[src/rtl/dnn_sample_scheduler.sv]
// Sample buffer and issue sequencer for the DNN input layer: issue_* is registered, earliest one edge after the push.
// Backpressure: s_ready drops on full FIFO or flush; issue stalls on the spacing gap or the in-flight cap.
module dnn_sample_scheduler #(
    parameter int IN_W         = 5,
    parameter int FIFO_DEPTH   = 4,
    parameter int ISSUE_GAP    = 1,
    parameter int MAX_INFLIGHT = 4
) (
    input  logic            clk,
    input  logic            rst_n,
    input  logic            s_valid,
    output logic            s_ready,
    input  logic [IN_W-1:0] s_in0,
    input  logic [IN_W-1:0] s_in1,
    input  logic [IN_W-1:0] s_in2,
    input  logic [IN_W-1:0] s_in3,
    output logic            issue_valid,
    output logic [IN_W-1:0] issue0,
    output logic [IN_W-1:0] issue1,
    output logic [IN_W-1:0] issue2,
    output logic [IN_W-1:0] issue3,
    input  logic            res_valid,
    input  logic            flush,
    output logic [3:0]      inflight,
    output logic [15:0]     res_count,
    output logic            busy,
    output logic            err_underflow
);

    localparam int AW = $clog2(FIFO_DEPTH);
    localparam int CW = AW + 1;
    localparam int SW = 4 * IN_W;
    localparam int GW = $clog2(ISSUE_GAP + 1);

    typedef enum logic [1:0] {
        ST_IDLE,
        ST_RUN,
        ST_FLUSH_WAIT,
        ST_FLUSH_CLR
    } state_t;

    state_t          r_state;
    state_t          w_state_nxt;
    logic [SW-1:0]   r_mem [FIFO_DEPTH];
    logic [AW-1:0]   r_wr_ptr;
    logic [AW-1:0]   r_rd_ptr;
    logic [CW-1:0]   r_count;
    logic [GW-1:0]   r_gap;
    logic [3:0]      r_inflight;
    logic [15:0]     r_res_count;
    logic            r_err;
    logic            r_issue_valid;
    logic [SW-1:0]   r_issue_dat;

    logic            w_full;
    logic            w_empty;
    logic            w_flushing;
    logic            w_push;
    logic            w_issue;
    logic            w_res_acc;
    logic            w_underflow;
    logic            w_fifo_clr;

    assign w_full     = (r_count == CW'(FIFO_DEPTH));
    assign w_empty    = (r_count == '0);
    assign w_flushing = (r_state == ST_FLUSH_WAIT) || (r_state == ST_FLUSH_CLR);

    // flush gates s_ready combinationally so a push in the flush cycle is dropped
    assign s_ready = !w_full && !w_flushing && !flush;
    assign w_push  = s_valid && s_ready;

    assign w_issue = !w_empty && (r_gap == '0) && (r_inflight < 4'(MAX_INFLIGHT))
                     && (r_state == ST_RUN) && !flush;

    // a result returning in the same cycle as an issue is covered by that issue
    assign w_res_acc   = res_valid && ((r_inflight != 4'd0) || w_issue);
    assign w_underflow = res_valid && (r_inflight == 4'd0) && !w_issue;

    always_ff @(posedge clk or negedge rst_n) begin
        if (!rst_n) begin
            r_state <= ST_IDLE;
        end else begin
            r_state <= w_state_nxt;
        end
    end

    always_comb begin
        w_state_nxt = r_state;
        w_fifo_clr  = 1'b0;
        case (r_state)
            ST_IDLE: begin
                if (flush) begin
                    w_state_nxt = ST_FLUSH_WAIT;
                end else if (!w_empty || s_valid) begin
                    w_state_nxt = ST_RUN;
                end
            end
            ST_RUN: begin
                if (flush) begin
                    w_state_nxt = ST_FLUSH_WAIT;
                end else if (w_empty && (r_inflight == 4'd0) && !w_push) begin
                    w_state_nxt = ST_IDLE;
                end
            end
            ST_FLUSH_WAIT: begin
                if (r_inflight == 4'd0) begin
                    w_state_nxt = ST_FLUSH_CLR;
                end
            end
            ST_FLUSH_CLR: begin
                w_fifo_clr  = 1'b1;
                w_state_nxt = ST_IDLE;
            end
            default: begin
                w_state_nxt = ST_IDLE;
            end
        endcase
    end

    always_ff @(posedge clk) begin
        if (w_push) begin
            r_mem[r_wr_ptr] <= {s_in3, s_in2, s_in1, s_in0};
        end
    end

    always_ff @(posedge clk or negedge rst_n) begin
        if (!rst_n) begin
            r_wr_ptr <= '0;
            r_rd_ptr <= '0;
            r_count  <= '0;
        end else if (w_fifo_clr) begin
            r_wr_ptr <= '0;
            r_rd_ptr <= '0;
            r_count  <= '0;
        end else begin
            if (w_push) begin
                r_wr_ptr <= r_wr_ptr + AW'(1);
            end
            if (w_issue) begin
                r_rd_ptr <= r_rd_ptr + AW'(1);
            end
            case ({w_push, w_issue})
                2'b10:   r_count <= r_count + CW'(1);
                2'b01:   r_count <= r_count - CW'(1);
                default: r_count <= r_count;
            endcase
        end
    end

    always_ff @(posedge clk or negedge rst_n) begin
        if (!rst_n) begin
            r_gap <= '0;
        end else if (w_fifo_clr) begin
            r_gap <= '0;
        end else if (w_issue) begin
            r_gap <= GW'(ISSUE_GAP - 1);
        end else if (r_gap != '0) begin
            r_gap <= r_gap - GW'(1);
        end
    end

    always_ff @(posedge clk or negedge rst_n) begin
        if (!rst_n) begin
            r_inflight  <= 4'd0;
            r_res_count <= 16'd0;
            r_err       <= 1'b0;
        end else begin
            case ({w_issue, w_res_acc})
                2'b10:   r_inflight <= r_inflight + 4'd1;
                2'b01:   r_inflight <= r_inflight - 4'd1;
                default: r_inflight <= r_inflight;
            endcase
            if (w_res_acc) begin
                r_res_count <= r_res_count + 16'd1;
            end
            if (w_underflow) begin
                r_err <= 1'b1;
            end
        end
    end

    // issue data is forced to zero on idle cycles so the layer never sees stale features
    always_ff @(posedge clk or negedge rst_n) begin
        if (!rst_n) begin
            r_issue_valid <= 1'b0;
            r_issue_dat   <= '0;
        end else begin
            r_issue_valid <= w_issue;
            r_issue_dat   <= w_issue ? r_mem[r_rd_ptr] : '0;
        end
    end

    assign issue_valid   = r_issue_valid;
    assign issue0        = r_issue_dat[IN_W-1:0];
    assign issue1        = r_issue_dat[2*IN_W-1:IN_W];
    assign issue2        = r_issue_dat[3*IN_W-1:2*IN_W];
    assign issue3        = r_issue_dat[4*IN_W-1:3*IN_W];
    assign inflight      = r_inflight;
    assign res_count     = r_res_count;
    assign busy          = (r_state != ST_IDLE);
    assign err_underflow = r_err;

endmodule

[config.mk]
export PLATFORM = asap7
export DESIGN_NAME = dnn_sample_scheduler
export DESIGN_NICKNAME = d
export VERILOG_FILES = /design/src/rtl/dnn_sample_scheduler.sv
export SDC_FILE = /design/constraint.sdc
export NUM_CORES = 1
export LEC_CHECK = 0
export BUFFER_PORTS_ARGS = -buffer_cell BUFx3_ASAP7_75t_R
export CORE_MARGIN = 0.5
export CORE_UTILIZATION = 64
export CORNER = TC
export DETAILED_ROUTE_END_ITERATION = 10
export GPL_ROUTABILITY_DRIVEN = 0
export PLACE_DENSITY = 0.95
export SLEW_MARGIN = 30
export SYNTH_ARGS = -nofsm -noshare
export SYNTH_HDL_FRONTEND = slang
export SYNTH_SLANG_ARGS = --single-unit
[constraint.sdc]
# times in ps, capacitances in fF
create_clock -name clk -period 670 [get_ports clk]
set_input_delay 201 -clock clk [delete_from_list [all_inputs] [get_ports clk]]
set_output_delay 201 -clock clk [all_outputs]
set_load 1 [all_outputs]
Yosys cells after proc, flatten, opt, wreduce, memory -nomap -nowiden
Memories as Yosys holds them, arrays and structs flattened.
Cells that the tools add are included.
{"block": "word_totals", "ff_bits": 52, "latchBits": 0, "ramBits": 80, "romBits": 0, "inputBits": 25, "output_inout_bits": 44, "wordCells": 83, "mem_count": 1}
{"name": "r_mem", "depth": 4, "width": 20, "rd": 1, "rd_clocked_by_memory_dff": 0, "wr": 1, "line": "44", "text": "logic [SW-1:0] r_mem [FIFO_DEPTH];"}
{"block": "op_classes", "addsub": 8, "n_mul": 0, "div": 0, "magnitude_cmp": 1, "n_eq_ne": 11, "shift": 0, "n_mux": 20, "bitwise_logic": 1, "n_reduce_logical": 31}
{"op": "2-to-1 mux 20 bit", "n": 1}
{"op": "2-to-1 mux 2 bit", "n": 9}
{"op": "adder 16 x 1 -> 16 bit (second input constant)", "n": 1}
{"op": "logical AND 1 bit", "n": 12}
{"op": "equality test 2 bit (second input constant)", "n": 4}
{"op": "one-hot mux 2 bit (4 select lines)", "n": 1}
{"op": "one-hot mux 4 bit (2 select lines)", "n": 1}
{"op": "nonzero test 2 bit", "n": 4}
{"op": "equality test 2 x 1 -> 1 bit (second input constant)", "n": 3}
{"op": "zero test 1 bit", "n": 6}
{"op": "2-to-1 mux 1 bit", "n": 6}
{"op": "one-hot mux 3 bit (2 select lines)", "n": 1}
{"op": "adder 2 x 1 -> 2 bit (second input constant)", "n": 2}
{"op": "adder 4 x 1 -> 4 bit (second input constant)", "n": 1}
{"op": "zero test 4 bit", "n": 1}
{"op": "< comparator 4 x 3 -> 1 bit (second input constant)", "n": 1}
{"op": "nonzero test 4 bit", "n": 1}
{"op": "subtractor 4 x 1 -> 4 bit (second input constant)", "n": 1}
{"op": "adder 3 x 1 -> 3 bit (second input constant)", "n": 1}
{"op": "equality test 3 bit (second input constant)", "n": 1}
{"op": "zero test 3 bit", "n": 1}
{"op": "logical OR 1 bit", "n": 3}
{"op": "2-to-1 mux 3 bit", "n": 1}
{"op": "inequality test 3 x 2 -> 1 bit (second input constant)", "n": 1}
{"op": "other kinds (8)", "n": 8}

Depth between registers and ports, before layout
Gate-level depths: netlist of run 1.
{"block": "logic_depth", "depth_word": 11, "depth_mapped": 10, "mapped_depth_nobuf": 8}

Worst setup path after synthesis of run 1
No wires, ideal clock.
{"block": "synth_timing", "kind": "input to output", "startpoint": "input port flush", "endpoint": "output port s_ready", "t_arrival_ps": 241.0, "required_ps": 469.0, "path_slack_ps": 228.0, "cell_stages": 2, "n_path_buf": 0, "path_cell_list": "AO211x2 > INVx3"}
{"block": "synth_between", "elab_chain_cells": 2}
{"element": "start, declared", "line": "23", "text": "input logic flush,"}
{"element": "zero test 1 bit", "line": "69", "text": "assign s_ready = !w_full && !w_flushing && !flush;"}
{"element": "logical AND 1 bit", "line": "69"}
{"element": "end, declared", "line": "12", "text": "output logic s_ready,"}
No other way between the ends.

Worst setup path in the final report of run 1
Same ends and word-level chain as after synthesis.

==> results of run 1 <==
-- logic make-up after synthesis --
| logic type | synth area share [%] |
|---|---|
| flops | 49.6 |
| fa+ha+maj | 0.237 |
| other cells | 0.0508 |
| xor+xnor | 3.25 |
| buf+inv | 8.59 |
| compound gates | 19.7 |
| simple gates | 18.6 |
-- through the flow --
step	worst slack (ps)	utilization [%]	power (mW)	cell area [um^2]
after CTS	184	75.7	1.08	99.1
after global routing	176	75.7	1.11	99.1
after floorplan	228	-	0.793	88.3
after global placement	183	71.9	0.836	94.2
after detailed placement	177	71.9	0.851	94.2
final	183	75.7	1.08	99.1
-- worst max-delay path, delay by kind of cell --
kind	cells	cell delay [ps]
AO/OA/AOI/OAI	1	30
buffers and inverters	3	54
-- layout by cell type, fill, tap and decap left out --
master	instances
NAND3x1	1
BUFx10	19
AND3x1	5
OA211x2	42
DFFHQNx1	80
BUFx6f	1
DFFASRHQNx1	51
NOR2x1	61
NAND2x1	68
AOI22x1	1
AOI21x1	2
OR3x1	7
AO21x1	64
INVx1	95
OR4x1	9
AND4x1	7
OR5x1	7
XNOR2x1	5
BUFx4f	2
BUFx4	2
AO32x1	1
BUFx2	6
XNOR2x2	12
OR2x2	2
INVx3	5
TIEHIx1	51
AND2x2	9
OA21x2	46
FAx1	1
BUFx3	73
AO211x2	2
OAI21x1	7
OR4x2	1
-- per-layer routing --
layer	part of all wire (%)	global-route usage (%)
M7	0	0
M6	0	0
M5	2.4	4.16
M4	9.6	3.18
M3	55	26.2
M2	33	25.0
-- sequential cells by signal (all words and copies together) (netlist names) --
name and flops:
r_mem 80, r_issue_dat 20, res_count 16, inflight 4, r_count 3, r_rd_ptr 2, r_state 2, r_wr_ptr 2
err_underflow 1, issue_valid 1
-- worst paths after layout --
kind	start	endpoint	slack, ps	depth (start not counted)
setup / recovery	flush	s_ready	183	4
hold / removal	err_underflow	err_underflow	59	1
setup reg to reg	r_state[1]	inflight[2]	274	8
hold reg to reg	err_underflow	err_underflow	59	1
max in group asynchronous	rst_n	r_issue_dat[4]	484	1
min in group asynchronous	rst_n	inflight[3]	139	1
-- where the power goes --
part | leakage [nW] | internal, mW | switching, mW
combinational | 44.0 | 0.214 | 0.168
clock | 6.98 | 0.141 | 0.0871
sequential | 26.3 | 0.380 | 0.0867
-- cell type report --
type | instances | area [um^2]
sequential | 131 | 42.7
multi-input combinational | 360 | 36.0
fill | 600 | 31.9
timing repair buffer | 74 | 6.53
clock buffer | 29 | 4.75
inverter | 97 | 4.30
tap | 84 | 2.45
tie | 51 | 2.23
clock inverter | 3 | 0.219
==> results.json, run 1 <==
{
  "drive_gt1_share_pct": 29.8,
  "ys_ff_latch": 131,
  "synth-main-ff-cell": "DFFHQNx1",
  "peakVddDrop_uv": 3360,
  "yosys-top-cells-count": "95 x INVx1, 80 x DFFHQNx1, 68 x NAND2x1",
  "timing.hold.ws_ps": 58.7,
  "drt_iter0_markers": 106,
  "grt_overflow_total": 0,
  "synth_area_per_cell_um2": 0.138,
  "setup_tns_ps": 0,
  "ant_nets": 0,
  "yosysMostFrequentCell": "INVx1",
  "setup_viol": 0,
  "synth.distinct_cells": 31,
  "hold_viol": 0,
  "finClkSkew_ps": 4.75,
  "crit_path_end_kind": "primary output",
  "cts_sinks": 131,
  "finalNetCount": 758,
  "cp-start-kind": "input port",
  "dp_cells": 797,
  "synth_area_leaders": "DFFHQNx1 27%, DFFASRHQNx1 22%, NAND2x1 6.9%",
  "worstPathMaxFanout": 7,
  "rows": 42,
  "die_area_um2": 159,
  "synth_area_um2": 86.1,
  "wire_per_inst_um": 1.75,
  "slowest_stage": "AO211x2",
  "insertedDiodeCount": 0,
  "rsz0062_at_grt": "no",
  "max_stage_delay_ps": 30,
  "die-height_um": 12.6,
  "vias": 5600,
  "crit_chain": "BUFx3, AO211x2, INVx3, BUFx3",
  "cp.arrival_ps": 286,
  "post_cts_resized": 0,
  "dpl.hpwl_um": 974,
  "wl_m4_um": 139,
  "via_per_inst": 6.76,
  "clockBufferDepth": 2,
  "ios": 69,
  "fmax_ghz": 2.05,
  "coreArea_um2": 131,
  "worstPathRequired_ps": 469,
  "dr.pass1.iters": 4,
  "die_w_um": 12.6,
  "min_period_ps": 487,
  "clockRootBuffer": "BUFx4",
  "syn_inst": 625,
  "m3WireLength_um": 799,
  "grt_max_degree": 52,
  "numCtsBuffers": 17,
  "yosysWarningCount": 1,
  "hold_buffers": 0,
  "hp-class": "flip-flop to flip-flop",
  "grt_pass1_wl_um": 2490,
  "routed_wl_um": 1450,
  "cts_tree": "built",
  "grt_pass1_vias": 5580,
  "post-cts-setup-buffers": 0,
  "synth_top_area_share_pct": 27.1,
  "critPathKind": "input port to primary output",
  "m2Wirelength_um": 475,
  "async_flop_share_pct": 38.9,
  "maxCapViolations": 0,
  "path_clk_slew_ps": 13,
  "grt_usage_pct": 12.0,
  "io_buffers": 68,
  "outcome": "complete, no violations",
  "power_density_nw_per_um2": 10900,
  "yosysTopAreaCell": "DFFHQNx1",
  "drc": 0,
  "clk_latency_ps": 84,
  "cpMostUsedCell": "BUFx3",
  "worstMarginPinSlew_ps": 182,
  "fin_crit_sh_pct": 72.7,
  "yosysSeqAreaShare_pct": 49.6,
  "initial_core_util_pct": 65.7,
  "slew_viol_final": 0,
  "max_slew_margin_pct": 43.1,
  "htreeDepth": 4,
  "area_delta_synth_final_pct": 15.2,
  "instances_no_fill": 829,
  "p_leak_nw": 77.3
}
No activity file was read; power rests on OpenSTA's default activity.
==> inputs of run 2 (changes only) <==
--- a/config.mk
+++ b/config.mk
@@ -7,11 +7,11 @@
 export LEC_CHECK = 0
 export BUFFER_PORTS_ARGS = -buffer_cell BUFx3_ASAP7_75t_R
 export CORE_MARGIN = 0.5
-export CORE_UTILIZATION = 64
+export CORE_UTILIZATION = 53
 export CORNER = TC
 export DETAILED_ROUTE_END_ITERATION = 10
 export GPL_ROUTABILITY_DRIVEN = 0
-export PLACE_DENSITY = 0.95
+export PLACE_DENSITY = 0.89
 export SLEW_MARGIN = 30
 export SYNTH_ARGS = -nofsm -noshare
 export SYNTH_HDL_FRONTEND = slang
==> constraint.sdc (replaced) <==
# times in ps, capacitances in fF
create_clock -name clk -period 430 [get_ports clk]
set_input_delay 129 -clock clk [delete_from_list [all_inputs] [get_ports clk]]
set_output_delay 129 -clock clk [all_outputs]
set_load 1 [all_outputs]
==> results.json, run 2 (synthesis gave the netlist of run 1 again) <==
{
  "outcome": "complete, no violations",
  "grt_max_degree": 52,
  "fin_crit_sh_pct": 95.3,
  "sw_frac_of_total_pct": 30.8,
  "rrSetupSlack_ps": 70,
  "cp.arrival_ps": 281,
  "htreeDepth": 4,
  "cp-startpoint": "r_state[1]",
  "worstPathMaxFanout": 7,
  "regMostFlops": "r_mem",
  "finClkSkew_ps": 8.72,
  "post_cts_resized": 0,
  "grt_overflow_total": 0,
  "multi_input_area_um2": 36.0,
  "critPathKind": "flip-flop to primary output",
  "rr_startpoint": "r_state[1]",
  "ff_latch_area_um2": 42.7,
  "hold_buffers": 0,
  "cts_tree": "built",
  "insertedDiodeCount": 0,
  "drt_iter0_markers": 148,
  "grt_usage_pct": 9.88,
  "crit_path_end_kind": "primary output",
  "clockRootBuffer": "BUFx4",
  "die_w_um": 13.7,
  "dpl.hpwl_um": 950,
  "vias": 5541,
  "crit_path_end": "s_ready",
  "grt_pass1_wl_um": 2460,
  "clk_latency_ps": 86,
  "p_sw_mw": 0.538,
  "fillers": 752,
  "power_density_nw_per_um2": 17300,
  "pwr-share-comb_pct": 34.2,
  "grt_pass1_vias": 5472,
  "clockPowerShare_pct": 24.3,
  "max_slew_margin_pct": 50.9,
  "ant_nets": 0,
  "total_power_mw": 1.75,
  "fmax_ghz": 2.44,
  "p_leak_nw": 80.5,
  "finalNetCount": 762,
  "setup_viol": 0,
  "initial_core_util_pct": 53.5,
  "ios": 69,
  "die-height_um": 13.7,
  "rsz0062_at_grt": "no",
  "whs_path_depth": 1,
  "cp-start-kind": "flip-flop",
  "min_period_ps": 410,
  "final_common_cell": "INVx1",
  "clockBufferDepth": 2,
  "die_area_um2": 189,
  "path_clk_slew_ps": 15,
  "setup_tns_ps": 0,
  "area_delta_synth_final_pct": 17.3,
  "largest_register_ffs": 80,
  "io_buffers": 68,
  "worstMarginPinSlew_ps": 157,
  "post-cts-setup-buffers": 0,
  "hp-class": "flip-flop to flip-flop",
  "hold_viol": 0,
  "worstPathRequired_ps": 301,
  "rows": 47,
  "peakVddDrop_uv": 4380,
  "slew_viol_final": 0,
  "drive_gt1_share_pct": 30.0,
  "routed_wl_um": 1440,
  "seqPwrFrac_pct": 41.5,
  "dr.pass1.iters": 4,
  "via_per_inst": 6.57,
  "maxCapViolations": 0,
  "coreArea_um2": 161,
  "r2r_end": "inflight[2]",
  "wire_per_inst_um": 1.71,
  "layout_common_cells": "96 x INVx1, 80 x DFFHQNx1, 75 x BUFx3",
  "p_int_mw": 1.21,
  "cts_sinks": 131,
  "drc": 0,
  "ff2ff_path_depth": 8,
  "numCtsBuffers": 17
}
-- run 2: layout make-up --
type                    count  share of cell area [%]
flip-flops and latches    131                    42.2
multi-input cells         360                    35.6
clock buffers              27                    5.70
well taps                  94                    2.71
tie cells                  51                    2.21
repair buffers             78                    6.93
inverters                  97                    4.26
clock inverters             5                   0.332
-- run 2: how the worst min path moves through the flow --
stage | from | to | slack, ps
final | err_underflow | err_underflow | 56
after global routing | err_underflow | err_underflow | 57
after CTS | err_underflow | err_underflow | 56
after detailed placement | err_underflow | err_underflow | 56
after global placement | err_underflow | err_underflow | 57
after floorplan | err_underflow | err_underflow | 54
-- run 2: routing by layer --
metal | up-vias | track usage [%] | wire length (um)
M1 | 2195 | - | -
M2 | 2965 | 20.5 | 499
M3 | 330 | 21.2 | 763
M4 | 51 | 2.92 | 133
M5 | 0 | 3.39 | 43
M6 | 0 | 0 | 0
M7 | - | 0 | 0
-- run 2: worst max-delay path, cell delays in order (launching register included) --
cell	delay [ps]
DFFASRHQNx1	83
INVx1	40
AO211x2	40
INVx3	15
BUFx3	21
-- run 2: metrics by stage --
step	cells	util [%]	hold WS, ps	setup slack [ps]	instance area [um^2]
6_report	843	62.7	56.1	20.3	101
5_1_grt	843	62.7	57.5	7.66	101
4_1_cts	843	62.7	56.1	19.6	101
3_5_place_dp	811	58.9	56.4	46.5	94.9
3_3_place_gp	811	58.9	56.5	52.7	94.9
2_1_floorplan	675	-	53.8	87.7	88.3
-- run 2: power by group through the flow --
stage          logic [mW]  clock network [mW]  registers (mW)
3_3_place_gp        0.578                   0           0.727
6_report            0.597               0.425           0.724
4_1_cts             0.598               0.427           0.724
5_1_grt             0.631               0.438           0.735
3_5_place_dp        0.592                   0           0.733
2_1_floorplan       0.520                   0           0.716
